<file path="config.mk">
export PLATFORM = asap7
export DESIGN_NAME = apb_master_bridge
export DESIGN_NICKNAME = d
export VERILOG_FILES = /design/src/rtl/apb_master_bridge.sv
export SDC_FILE = /design/constraint.sdc
export NUM_CORES = 1
export LEC_CHECK = 0
export ABC_AREA = 0
export BUFFER_PORTS_ARGS = -buffer_cell BUFx2_ASAP7_75t_R
export CAP_MARGIN = 20
export CELL_PAD_IN_SITES_DETAIL_PLACEMENT = 1
export CELL_PAD_IN_SITES_GLOBAL_PLACEMENT = 2
export CORE_ASPECT_RATIO = 0.5
export CORE_MARGIN = 1
export CORE_UTILIZATION = 30
export CORNER = TC
export CTS_CLUSTER_SIZE = 28
export DETAILED_ROUTE_END_ITERATION = 16
export PLACE_DENSITY_LB_ADDON = 0.12
export SLEW_MARGIN = 20
export SYNTH_ARGS = -nofsm -noshare
export SYNTH_HDL_FRONTEND = slang
export SYNTH_SLANG_ARGS = --single-unit
</file>
<file path="constraint.sdc">
# times in ps, capacitances in fF
create_clock -name i_clk -period 320 [get_ports i_clk]
set_input_delay 32 -clock i_clk [delete_from_list [all_inputs] [get_ports i_clk]]
set_output_delay 32 -clock i_clk [all_outputs]
set_load 0.5 [all_outputs]
</file>
<file path="src/rtl/apb_master_bridge.sv">
// rtl/apb_master_bridge.sv - APB initiator bridging a valid/ready command channel to one APB transfer
// Single outstanding SETUP->ACCESS transfer with a wait-state timeout and a held response.
module apb_master_bridge #(
  parameter int ADDR_W  = 32,
  parameter int DATA_W  = 32,
  parameter int TIMEOUT = 16
) (
  input  logic              i_clk,
  input  logic              i_rst,
  input  logic              i_cmd_valid,
  output logic              o_cmd_ready,
  input  logic              i_cmd_write,
  input  logic [ADDR_W-1:0] i_cmd_addr,
  input  logic [DATA_W-1:0] i_cmd_wdata,
  output logic              o_rsp_valid,
  input  logic              i_rsp_ready,
  output logic [DATA_W-1:0] o_rsp_rdata,
  output logic              o_rsp_err,
  output logic              o_rsp_timeout,
  output logic [ADDR_W-1:0] o_paddr,
  output logic              o_wr_en,
  output logic              o_psel,
  output logic              o_pen,
  output logic [DATA_W-1:0] o_pwdata,
  input  logic [DATA_W-1:0] i_prdata,
  input  logic              i_pready,
  input  logic              i_pselverr
);

  localparam int CNT_W = $clog2(TIMEOUT) + 1;
  localparam logic [CNT_W-1:0] CNT_LAST = CNT_W'(TIMEOUT - 1);

  typedef enum logic [1:0] {IDLE, SETUP, ACCESS, RESP} state_t;

  state_t             r_state, w_state;
  logic [ADDR_W-1:0]  r_paddr, w_paddr;
  logic [DATA_W-1:0]  r_pwdata, w_pwdata;
  logic               r_wr_en, w_wr_en;
  logic               r_psel, w_psel;
  logic               r_pen, w_pen;
  logic               r_rsp_valid, w_rsp_valid;
  logic               r_rsp_err, w_rsp_err;
  logic               r_rsp_to, w_rsp_to;
  logic [DATA_W-1:0]  r_rsp_rdata, w_rsp_rdata;
  logic [CNT_W-1:0]   r_cnt, w_cnt;

  always_ff @(posedge i_clk) begin
    if (i_rst) begin
      r_state     <= IDLE;
      r_paddr     <= '0;
      r_pwdata    <= '0;
      r_wr_en     <= 1'b0;
      r_psel      <= 1'b0;
      r_pen       <= 1'b0;
      r_rsp_valid <= 1'b0;
      r_rsp_err   <= 1'b0;
      r_rsp_to    <= 1'b0;
      r_rsp_rdata <= '0;
      r_cnt       <= '0;
    end else begin
      r_state     <= w_state;
      r_paddr     <= w_paddr;
      r_pwdata    <= w_pwdata;
      r_wr_en     <= w_wr_en;
      r_psel      <= w_psel;
      r_pen       <= w_pen;
      r_rsp_valid <= w_rsp_valid;
      r_rsp_err   <= w_rsp_err;
      r_rsp_to    <= w_rsp_to;
      r_rsp_rdata <= w_rsp_rdata;
      r_cnt       <= w_cnt;
    end
  end

  always_comb begin
    w_state     = r_state;
    w_paddr     = r_paddr;
    w_pwdata    = r_pwdata;
    w_wr_en     = r_wr_en;
    w_psel      = r_psel;
    w_pen       = r_pen;
    w_rsp_valid = r_rsp_valid;
    w_rsp_err   = r_rsp_err;
    w_rsp_to    = r_rsp_to;
    w_rsp_rdata = r_rsp_rdata;
    w_cnt       = r_cnt;
    case (r_state)
      IDLE: begin
        if (i_cmd_valid) begin
          w_paddr  = i_cmd_addr;
          w_pwdata = i_cmd_wdata;
          w_wr_en  = i_cmd_write;
          w_psel   = 1'b1;
          w_pen    = 1'b0;
          w_state  = SETUP;
        end
      end
      SETUP: begin
        w_pen   = 1'b1;
        w_cnt   = '0;
        w_state = ACCESS;
      end
      ACCESS: begin
        // pready is checked first so a response on the last allowed cycle still completes
        if (i_pready) begin
          w_psel      = 1'b0;
          w_pen       = 1'b0;
          w_rsp_valid = 1'b1;
          w_rsp_err   = i_pselverr;
          w_rsp_to    = 1'b0;
          w_rsp_rdata = (!r_wr_en && !i_pselverr) ? i_prdata : '0;
          w_state     = RESP;
        end else if (r_cnt == CNT_LAST) begin
          w_psel      = 1'b0;
          w_pen       = 1'b0;
          w_rsp_valid = 1'b1;
          w_rsp_err   = 1'b1;
          w_rsp_to    = 1'b1;
          w_rsp_rdata = '0;
          w_state     = RESP;
        end else begin
          w_cnt = r_cnt + CNT_W'(1);
        end
      end
      RESP: begin
        if (i_rsp_ready) begin
          w_rsp_valid = 1'b0;
          w_rsp_err   = 1'b0;
          w_rsp_to    = 1'b0;
          w_state     = IDLE;
        end
      end
      default: w_state = IDLE;
    endcase
  end

  assign o_cmd_ready   = (r_state == IDLE);
  assign o_rsp_valid   = r_rsp_valid;
  assign o_rsp_rdata   = r_rsp_rdata;
  assign o_rsp_err     = r_rsp_err;
  assign o_rsp_timeout = r_rsp_to;
  assign o_paddr       = r_paddr;
  assign o_wr_en       = r_wr_en;
  assign o_psel        = r_psel;
  assign o_pen         = r_pen;
  assign o_pwdata      = r_pwdata;

endmodule

</file>
==> out/metrics.csv, run 1 <==
stage,metric,value,unit
timing,whs,2.37,ps
routing,drtAntennaViolNets,0,
routing,wirelength,1.87,mm
yosys,yosysSeqAreaShare,46.6,%
place,postPlaceCellArea,83.2,um^2
timing,slew-limit-headroom,57.0,%
critical_path,cp.required,288,ps
timing,setup_viol,0,
layout,layout_common_cells,"211 x BUFx2, 113 x INVx1, 109 x DFFHQNx1",
routing,wl_m4,153,um
yosys,synthTopCellsByArea,"DFFHQNx1 47%, OA211x2 17%, AO21x1 10%",
routing,via_count,5546,
critical_path,crit_arrival,257,ps
timing,worstMarginPinSlew,138,ps
global_route,grt_usage,7.72,%
global_route,grt_pass1_wl,2.84,mm
place,dp.cells,790,
global_route,grt_overflow,0,
yosys,netlist_instances,540,
routing,wl_m3,796,um
floorplanning,num_rows,39,
layout,syn_to_final_growth,25.3,%
critical_path,criticalPathCategory,flop to output port,
floorplanning,die_area,295,um^2
global_route,grt_max_degree,103,
yosys,avgSynthCellArea,0.126,um^2
clock_network,cts_buffer_depth,2,
yosys,synth_seq_cells,109,
global_route,use_m4,3.80,%
hold_path,hold_depth,2,
clock_network,root_buffer,BUFx8,
timing,finalSetupTns,0,ps
layout,nFillCells,1432,
outcome,status,"finished, final reports clean",
timing,finClkSkew,3.60,ps
global_route,use_m3,13.6,%
yosys,yosysWarnings,1,
timing,slew_violations,0,
layout,final_common_cell,BUFx2,
floorplanning,start_util,30.5,%
layout,fin_area,85.5,um^2
global_route,grt_pass1_vias,5295,
hold_path,hold_class,primary input to flop,
place,post-dp-hpwl,1.28,mm
clock_network,clk_transition_reported_paths,19,ps
critical_path,endpoint_kind,output port,
routing,wl_m2,762,um
clock_network,ctsHtreeMaxLevel,3,
routing,drc,0,
timing,hold_viol,0,
routing,wire_per_inst,2.32,um
clock_network,cts_tree,done,
floorplanning,die_x,23.3,um
power,power_density,10700,mW/mm^2
critical_path,setup.worst_path.start_class,flop,
clock_network,cts_sinks,109,
floorplanning,core,224,um^2
timing,max_freq,3.46,GHz
layout,nets,829,
timing,grt_setup_unrepaired,no,
floorplanning,num_io_pins,206,
power,p_leak,82.0,nW
critical_path,r2r_cells,5,
place,gp_congestion,0.530,
timing,post-route-period-util,90.2,%
layout,finalNonFillerCells,808,
layout,diodes,0,
global_route,grtUsagem2,17.0,%
clock_network,clk_latency,58,ps
yosys,syn-cell-area,68.2,um^2
global_route,grt_busiest_layer,M2,
clock_network,cts_buffers,9,
floorplanning,die_y,12.7,um
power,ir_drop,3980,uV
place,place.port_buffers,205,
routing,vias_per_cell,6.86,
yosys,syn_nets,643,
layout,drive_above_1_share,56.2,%
run,maxCapViolations,0,
routing,initialDrtViolationCount,153,
timing,min_period,289,ps
routing,first_pass_iters,3,
yosys,synthDistinctLibCells,27,
yosys,synth_top_area_share,46.6,%
critical_path,path_max_fanout,66,
yosys,synth_top_area_cell,DFFHQNx1,
-- worst paths after layout --
| check | start | end | slack, ps |
|---|---|---|---|
| setup / recovery | r_state[0] | o_cmd_ready | 31 |
| hold / removal | i_rst | r_cnt[1] | 2 |
| setup reg to reg | r_cnt[0] | o_rsp_rdata[19] | 45 |
| hold reg to reg | r_cnt[2] | r_cnt[2] | 56 |
-- where the power goes --
group | switching (mW) | internal, mW
Clock | 0.134 | 0.118
Combinational | 0.0957 | 0.113
Sequential | 0.00965 | 0.447
Total | 0.240 | 0.678
-- worst max-delay path: stages (launching register included) --
cell      delay, ps
DFFHQNx1         76
AND2x2           35
BUFx6f           44
BUFx2            35
-- per-stage QoR --
stage | util, % | worst slack, ps | total power [mW]
finish | 38.2 | 31.3 | 0.918
global route | 38.2 | 16.8 | 0.952
CTS | 38.1 | 28.0 | 0.929
detailed placement | 37.1 | 49.1 | 0.683
global placement | 37.1 | 50.3 | 0.683
floorplan | - | 78.5 | 0.614
-- cells in the mapped netlist --
cell      instances
OR2x2             2
BUFx3             5
AOI211x1          1
OA31x2            1
AO21x1           78
OR3x2             1
NOR2x2            1
OR4x1             1
AND2x2           35
AO221x1           1
NAND2x1           2
OAI22x1           1
BUFx2            38
DFFHQNx1        109
OA21x2            5
AO32x1            1
NOR2x1            2
AND3x1            1
OA211x2         101
AOI221x1          1
INVx1           114
OR3x1             4
OAI21x1           3
AO21x2           27
AND4x1            1
BUFx6f            3
OR5x1             1
-- state kept, by name, summed over array words and instances (netlist names) --
register	count
o_paddr	32
o_pwdata	32
o_rsp_rdata	32
r_cnt	5
r_state	2
o_pen	1
o_psel	1
o_rsp_err	1
o_rsp_timeout	1
o_rsp_valid	1
o_wr_en	1
-- logic make-up after synthesis --
| group | Yosys count | share of synthesized area (%) |
|---|---|---|
| flip-flops | 109 | 46.6 |
| AO/OA/AOI/OAI | 220 | 34.0 |
| buffers and inverters | 160 | 12.6 |
| AND/OR/NAND/NOR | 51 | 6.73 |
-- layer usage --
metal | part of all wire (%) | vias to the layer above
M7 | 0 | -
M6 | 0 | 0
M5 | 8.4 | 0
M4 | 8.2 | 167
M3 | 43 | 318
M2 | 41 | 2884
M1 | - | 2177
-- what timing repair did --
action,CTS,global route
hold endpoints to repair,1,2
setup endpoints to repair,0,0
hold buffers,1,2
setup buffers,0,0
resized for setup,0,0
-- final cells by class --
cell class	count	area [um^2]	area share, %
Multi-Input combinational cell	271	27.8	32.5
Timing Repair Buffer	221	16.5	19.3
Inverter	114	5.00	5.85
Tap cell	78	2.27	2.66
Clock inverter	1	0.0729	0.0853
Clock buffer	14	2.03	2.37
Sequential cell	109	31.8	37.2
Note: power is estimated with default switching activity, not from simulation.
==> run 2: changes to the inputs <==
--- a/config.mk
+++ b/config.mk
@@ -16,7 +16,7 @@
 export CORNER = TC
 export CTS_CLUSTER_SIZE = 28
 export DETAILED_ROUTE_END_ITERATION = 16
-export PLACE_DENSITY_LB_ADDON = 0.12
+export PLACE_DENSITY_LB_ADDON = 0.1
 export SLEW_MARGIN = 20
 export SYNTH_ARGS = -nofsm -noshare
 export SYNTH_HDL_FRONTEND = slang
==> run 2 against run 1 <==
Combinational power hardly changed. Fmax is 1.1% higher. Critical path depth stayed put. Via count is 0.60% lower. Register-to-register slack better by 3 ps. Critical path type unchanged.
==> out/metrics.csv, run 2 (synthesis gave the netlist of run 1 again) <==
stage,metric,value,unit
outcome,status,"finished, final reports clean",
clock_network,cts_buffer_depth,2,
timing,min_period,285,ps
routing,drtAntennaViolNets,0,
layout,final_common_cell,BUFx2,
critical_path,path_max_fanout,20,
critical_path,crit_cells,3,
clock_network,cts_tree,done,
floorplanning,core,224,um^2
critical_path,worst_path_max_delay_cell,DFFHQNx1,
timing,hold_viol,0,
layout,finalNonFillerCells,807,
floorplanning,die_y,12.7,um
power,ir_drop,3310,uV
place,gp_congestion,0.540,
global_route,grt_overflow,0,
global_route,grt_pass1_wl,2.84,mm
timing,max_freq,3.50,GHz
critical_path,path_buf_inv,2,
hold_path,hold_depth,2,
place,dp.cells,791,
clock_network,clk_transition_reported_paths,19,ps
critical_path,setup.worst_path.start_class,flop,
floorplanning,num_io_pins,206,
critical_path,endpoint_kind,output port,
routing,wire_per_inst,2.31,um
clock_network,ctsHtreeMaxLevel,3,
critical_path,cp.required,288,ps
power,power_density,10700,mW/mm^2
global_route,grt_max_degree,84,
routing,wirelength,1.86,mm
clock_network,cts_sinks,109,
timing,grt_setup_unrepaired,no,
routing,drc,0,
global_route,grt_usage,7.59,%
floorplanning,die_area,295,um^2
clock_network,cts_buffers,9,
clock_network,cts_resized,0,
timing,finalSetupTns,0,ps
power,report.power.total,0.916,mW
critical_path,crit_chain,"AND2x2, BUFx3, BUFx2",
critical_path,crit_arrival,254,ps
power,p_leak,82.0,nW
critical_path,criticalPathCategory,flop to output port,
timing,post-route-period-util,89.2,%
floorplanning,start_util,30.5,%
layout,syn_to_final_growth,25.3,%
routing,initialDrtViolationCount,119,
routing,first_pass_iters,4,
timing,worstMarginPinSlew,127,ps
critical_path,r2r_cells,5,
clock_network,clk_latency,55,ps
routing,vias_per_cell,6.83,
global_route,grt_pass1_vias,5316,
critical_path,crit_family,flip-flops,
timing,setup_viol,0,
timing,slew-limit-headroom,60.2,%
layout,nets,828,
hold_path,hold_class,primary input to flop,
layout,layout_common_cells,"209 x BUFx2, 113 x INVx1, 109 x DFFHQNx1",
floorplanning,die_x,23.3,um
layout,diodes,0,
clock_network,root_buffer,BUFx8,
floorplanning,num_rows,39,
timing,slew_violations,0,
critical_path,cp_slowest_stage_delay,76,ps
place,place.port_buffers,205,
layout,drive_above_1_share,56.1,%
run,maxCapViolations,0,
place,post-dp-hpwl,1.30,mm
routing,via_count,5513,
timing,finClkSkew,3.02,ps
==> run 2: worst register-to-register path, delay by kind of cell, from the launching register on <==
family | cells | stage delay (ps)
AND/OR/NAND/NOR | 1 | 49
buffers and inverters | 1 | 36
flip-flops | 1 | 65
AO/OA/AOI/OAI | 3 | 118
==> run 2: per-layer routing <==
metal  vias to the layer above  wire, um  GRT usage (%)
M1                        2175         -              -
M2                        2888       771           17.1
M3                         292       812           13.8
M4                         154       147           3.35
M5                           4       130           3.33
M6                           0         0              0
M7                           -         0              0
==> run 2: path summary, 6_finish.rpt <==
kind / slack [ps] / endpoint / startpoint
max: 35 / o_cmd_ready / r_state[0]
min: 6 / o_psel / i_rst
max reg2reg: 48 / o_rsp_rdata[7] / r_cnt[0]
min reg2reg: 55 / r_cnt[2] / r_cnt[2]
==> run 2: area by class of cell <==
type,instances,area [um^2]
fill,1438,139
sequential,109,31.8
multi-input combinational,271,27.8
timing repair buffer,220,16.5
inverter,114,5.00
tap,78,2.27
clock buffer,14,2.03
clock inverter,1,0.0729
==> run 2: metrics by stage <==
step	cell area (um^2)	worst slack (ps)	hold WS, ps	utilization (%)
floorplan	68.2	78.5	35.6	-
global placement	83.3	59.5	54.9	37.2
detailed placement	83.3	57.2	55.2	37.2
CTS	85.5	28.1	1.82	38.2
global route	85.5	18.2	2.54	38.2
finish	85.5	34.5	5.57	38.2
==> run 2: power by group <==
group,leakage (nW),internal (mW),switching (mW)
Sequential,24.4,0.447,0.00947
Combinational,54.9,0.113,0.0960
Clock,2.70,0.118,0.132
Total,82.0,0.678,0.237
==> run 2: what timing repair did <==
item / in CTS / in global routing
setup buffers: 0 / 0
hold endpoints to repair: 1 / 0
hold buffers: 1 / 0
==> run 3: changes to the inputs <==
--- a/config.mk
+++ b/config.mk
@@ -10,12 +10,13 @@
 export CAP_MARGIN = 20
 export CELL_PAD_IN_SITES_DETAIL_PLACEMENT = 1
 export CELL_PAD_IN_SITES_GLOBAL_PLACEMENT = 2
-export CORE_ASPECT_RATIO = 0.5
+export CORE_ASPECT_RATIO = 1.25
 export CORE_MARGIN = 1
 export CORE_UTILIZATION = 30
 export CORNER = TC
 export CTS_CLUSTER_SIZE = 28
 export DETAILED_ROUTE_END_ITERATION = 16
+export HOLD_SLACK_MARGIN = 6.0
 export PLACE_DENSITY_LB_ADDON = 0.1
 export SLEW_MARGIN = 20
 export SYNTH_ARGS = -nofsm -noshare
==> run 3 against run 2 <==
Combinational power up 18%. Power increased by 0.67%. Critical endpoint unchanged. Clock skew rose by 2.2 ps. Sequential cell count unchanged. Fmax decreased by 6.1%. Sequential share of layout area fell by 4.8 points. Sequential power about the same. Critical path type unchanged. Register-to-register slack got worse by 2 ps. Non-clock buffer count grew 162.
==> out/metrics.csv, run 3 (synthesis gave the netlist of run 1 again) <==
stage,metric,value,unit
critical_path,cp.required,288,ps
timing,grt_setup_unrepaired,no,
hold_path,min_from,i_cmd_addr[30],
layout,layout_common_cells,"367 x BUFx2, 113 x INVx1, 108 x DFFHQNx1",
critical_path,r2r_end,o_rsp_rdata[10],
timing,slew-limit-headroom,63.4,%
power,ir_drop,3580,uV
global_route,grt_usage,8.18,%
critical_path,crit_arrival,272,ps
global_route,grt_max_degree,103,
hold_path,hold_end,o_paddr[30],
routing,wl_m2,754,um
timing,worst_slack,16.0,ps
place,postPlaceCellArea,84.5,um^2
clock_network,cts_sinks,109,
floorplanning,die_x,15.5,um
routing,wl_m3,991,um
routing,initialDrtViolationCount,120,
global_route,grt_pass1_vias,6308,
critical_path,worst-r2r-setup-slack,46,ps
routing,wire_per_inst,2.00,um
global_route,grt_pass1_wl,3.12,mm
layout,syn_to_final_growth,44.1,%
clock_network,cts_buffer_depth,2,
critical_path,criticalPathCategory,flop to output port,
clock_network,root_buffer,BUFx4,
power,p_leak,92.8,nW
floorplanning,num_rows,62,
timing,max_freq,3.29,GHz
routing,wl_m4,189,um
layout,fin_util,43.7,%
layout,fin_area,98.3,um^2
timing,finalSetupTns,0,ps
floorplanning,num_io_pins,206,
global_route,grt_overflow,0,
timing,finClkSkew,5.19,ps
timing,worstMarginPinSlew,117,ps
critical_path,reg2reg_from,r_cnt[0],
routing,wirelength,2.03,mm
floorplanning,die_y,18.9,um
place,post-dp-hpwl,1.30,mm
critical_path,path_max_fanout,58,
power,report.power.total,0.922,mW
timing,slew_violations,0,
routing,first_pass_iters,4,
critical_path,r2r_cells,5,
clock_network,clk_transition_reported_paths,33,ps
timing,min_period,304,ps
floorplanning,die_area,292,um^2
timing,setup_viol,0,
critical_path,endpoint_kind,output port,
clock_network,ctsHtreeMaxLevel,3,
routing,vias_per_cell,6.17,
layout,final_common_cell,BUFx2,
run,maxCapViolations,0,
routing,drtAntennaViolNets,0,
clock_network,clk_latency,69,ps
place,pre_cts_ws,51.6,ps
timing,post-route-period-util,95.0,%
hold_path,hold_depth,3,
layout,diodes,0,
place,place.port_buffers,205,
clock_network,cts_tree,done,
clock_network,cts_buffers,9,
layout,nets,990,
routing,via_count,6258,
place,gp_congestion,0.538,
layout,drive_above_1_share,64.2,%
timing,hold_viol,0,
floorplanning,core,225,um^2
hold_path,hold_class,primary input to flop,
critical_path,setup.worst_path.start_class,flop,
floorplanning,start_util,30.3,%
power,power_density,9380,mW/mm^2
outcome,status,"finished, final reports clean",
routing,drc,0,
## run 3: changes by cell type in the layout (fill, tap and decap cells not counted), moves of 2 or more
cell | before | now
BUFx10 | 0 | 2
BUFx2 | 209 | 367
BUFx4 | 0 | 9
BUFx4f | 2 | 0
BUFx8 | 9 | 0
INVx5 | 0 | 3
INVx6 | 0 | 2
## run 3: power by group
part / leakage, nW / switching [mW] / total, mW / internal [mW]
clock: 2.07 / 0.146 / 0.221 / 0.0750
sequential: 24.4 / 0.00958 / 0.454 / 0.445
combinational: 66.3 / 0.106 / 0.246 / 0.140
total: 92.8 / 0.262 / 0.922 / 0.659
## run 3: routing by layer
| layer | GRT usage [%] | share of wire, % |
|---|---|---|
| M2 | 16.5 | 37 |
| M3 | 17.1 | 49 |
| M4 | 3.25 | 9.3 |
| M5 | 2.88 | 4.5 |
| M6 | 0 | 0 |
| M7 | 0 | 0 |
## run 3: layout make-up
type,instances,area [um^2]
tap,124,3.62
multi-input combinational,271,27.8
timing repair buffer,382,28.4
sequential,109,31.8
clock inverter,5,0.539
clock buffer,10,1.12
fill,1562,127
inverter,114,5.00
## run 3: timing repair
| action | in CTS | in global routing |
|---|---|---|
| hold buffers | 145 | 17 |
| pin swaps | 0 | 0 |
| cloned | 0 | 0 |
| hold endpoints to repair | 104 | 17 |
| setup buffers | 0 | 3 |
| gates resized for setup | 3 | 0 |
| setup endpoints to repair | 1 | 1 |
## run 3: metrics by stage
stage	cells	hold slack (ps)
3_3_place_gp	835	54.5
6_report	1015	8.75
5_1_grt	1015	5.85
3_5_place_dp	835	56.4
4_1_cts	995	6.01
2_1_floorplan	540	35.6
## run 3: how the worst max path moves through the flow
stage                     cells past startpoint              end       start
final                                         3      o_cmd_ready  r_state[0]
after global routing                          3      o_cmd_ready  r_state[0]
after CTS                                     3      o_cmd_ready  r_state[0]
after detailed placement                      5  o_rsp_rdata[13]    r_cnt[0]
after global placement                        5  o_rsp_rdata[13]    r_cnt[0]
after floorplan                               5      o_rsp_valid    r_cnt[0]
## run 3: worst max-delay path, stage by stage (launching register included)
cell      delay, ps
DFFHQNx2         74
AND2x2           43
BUFx10           44
BUFx2            32
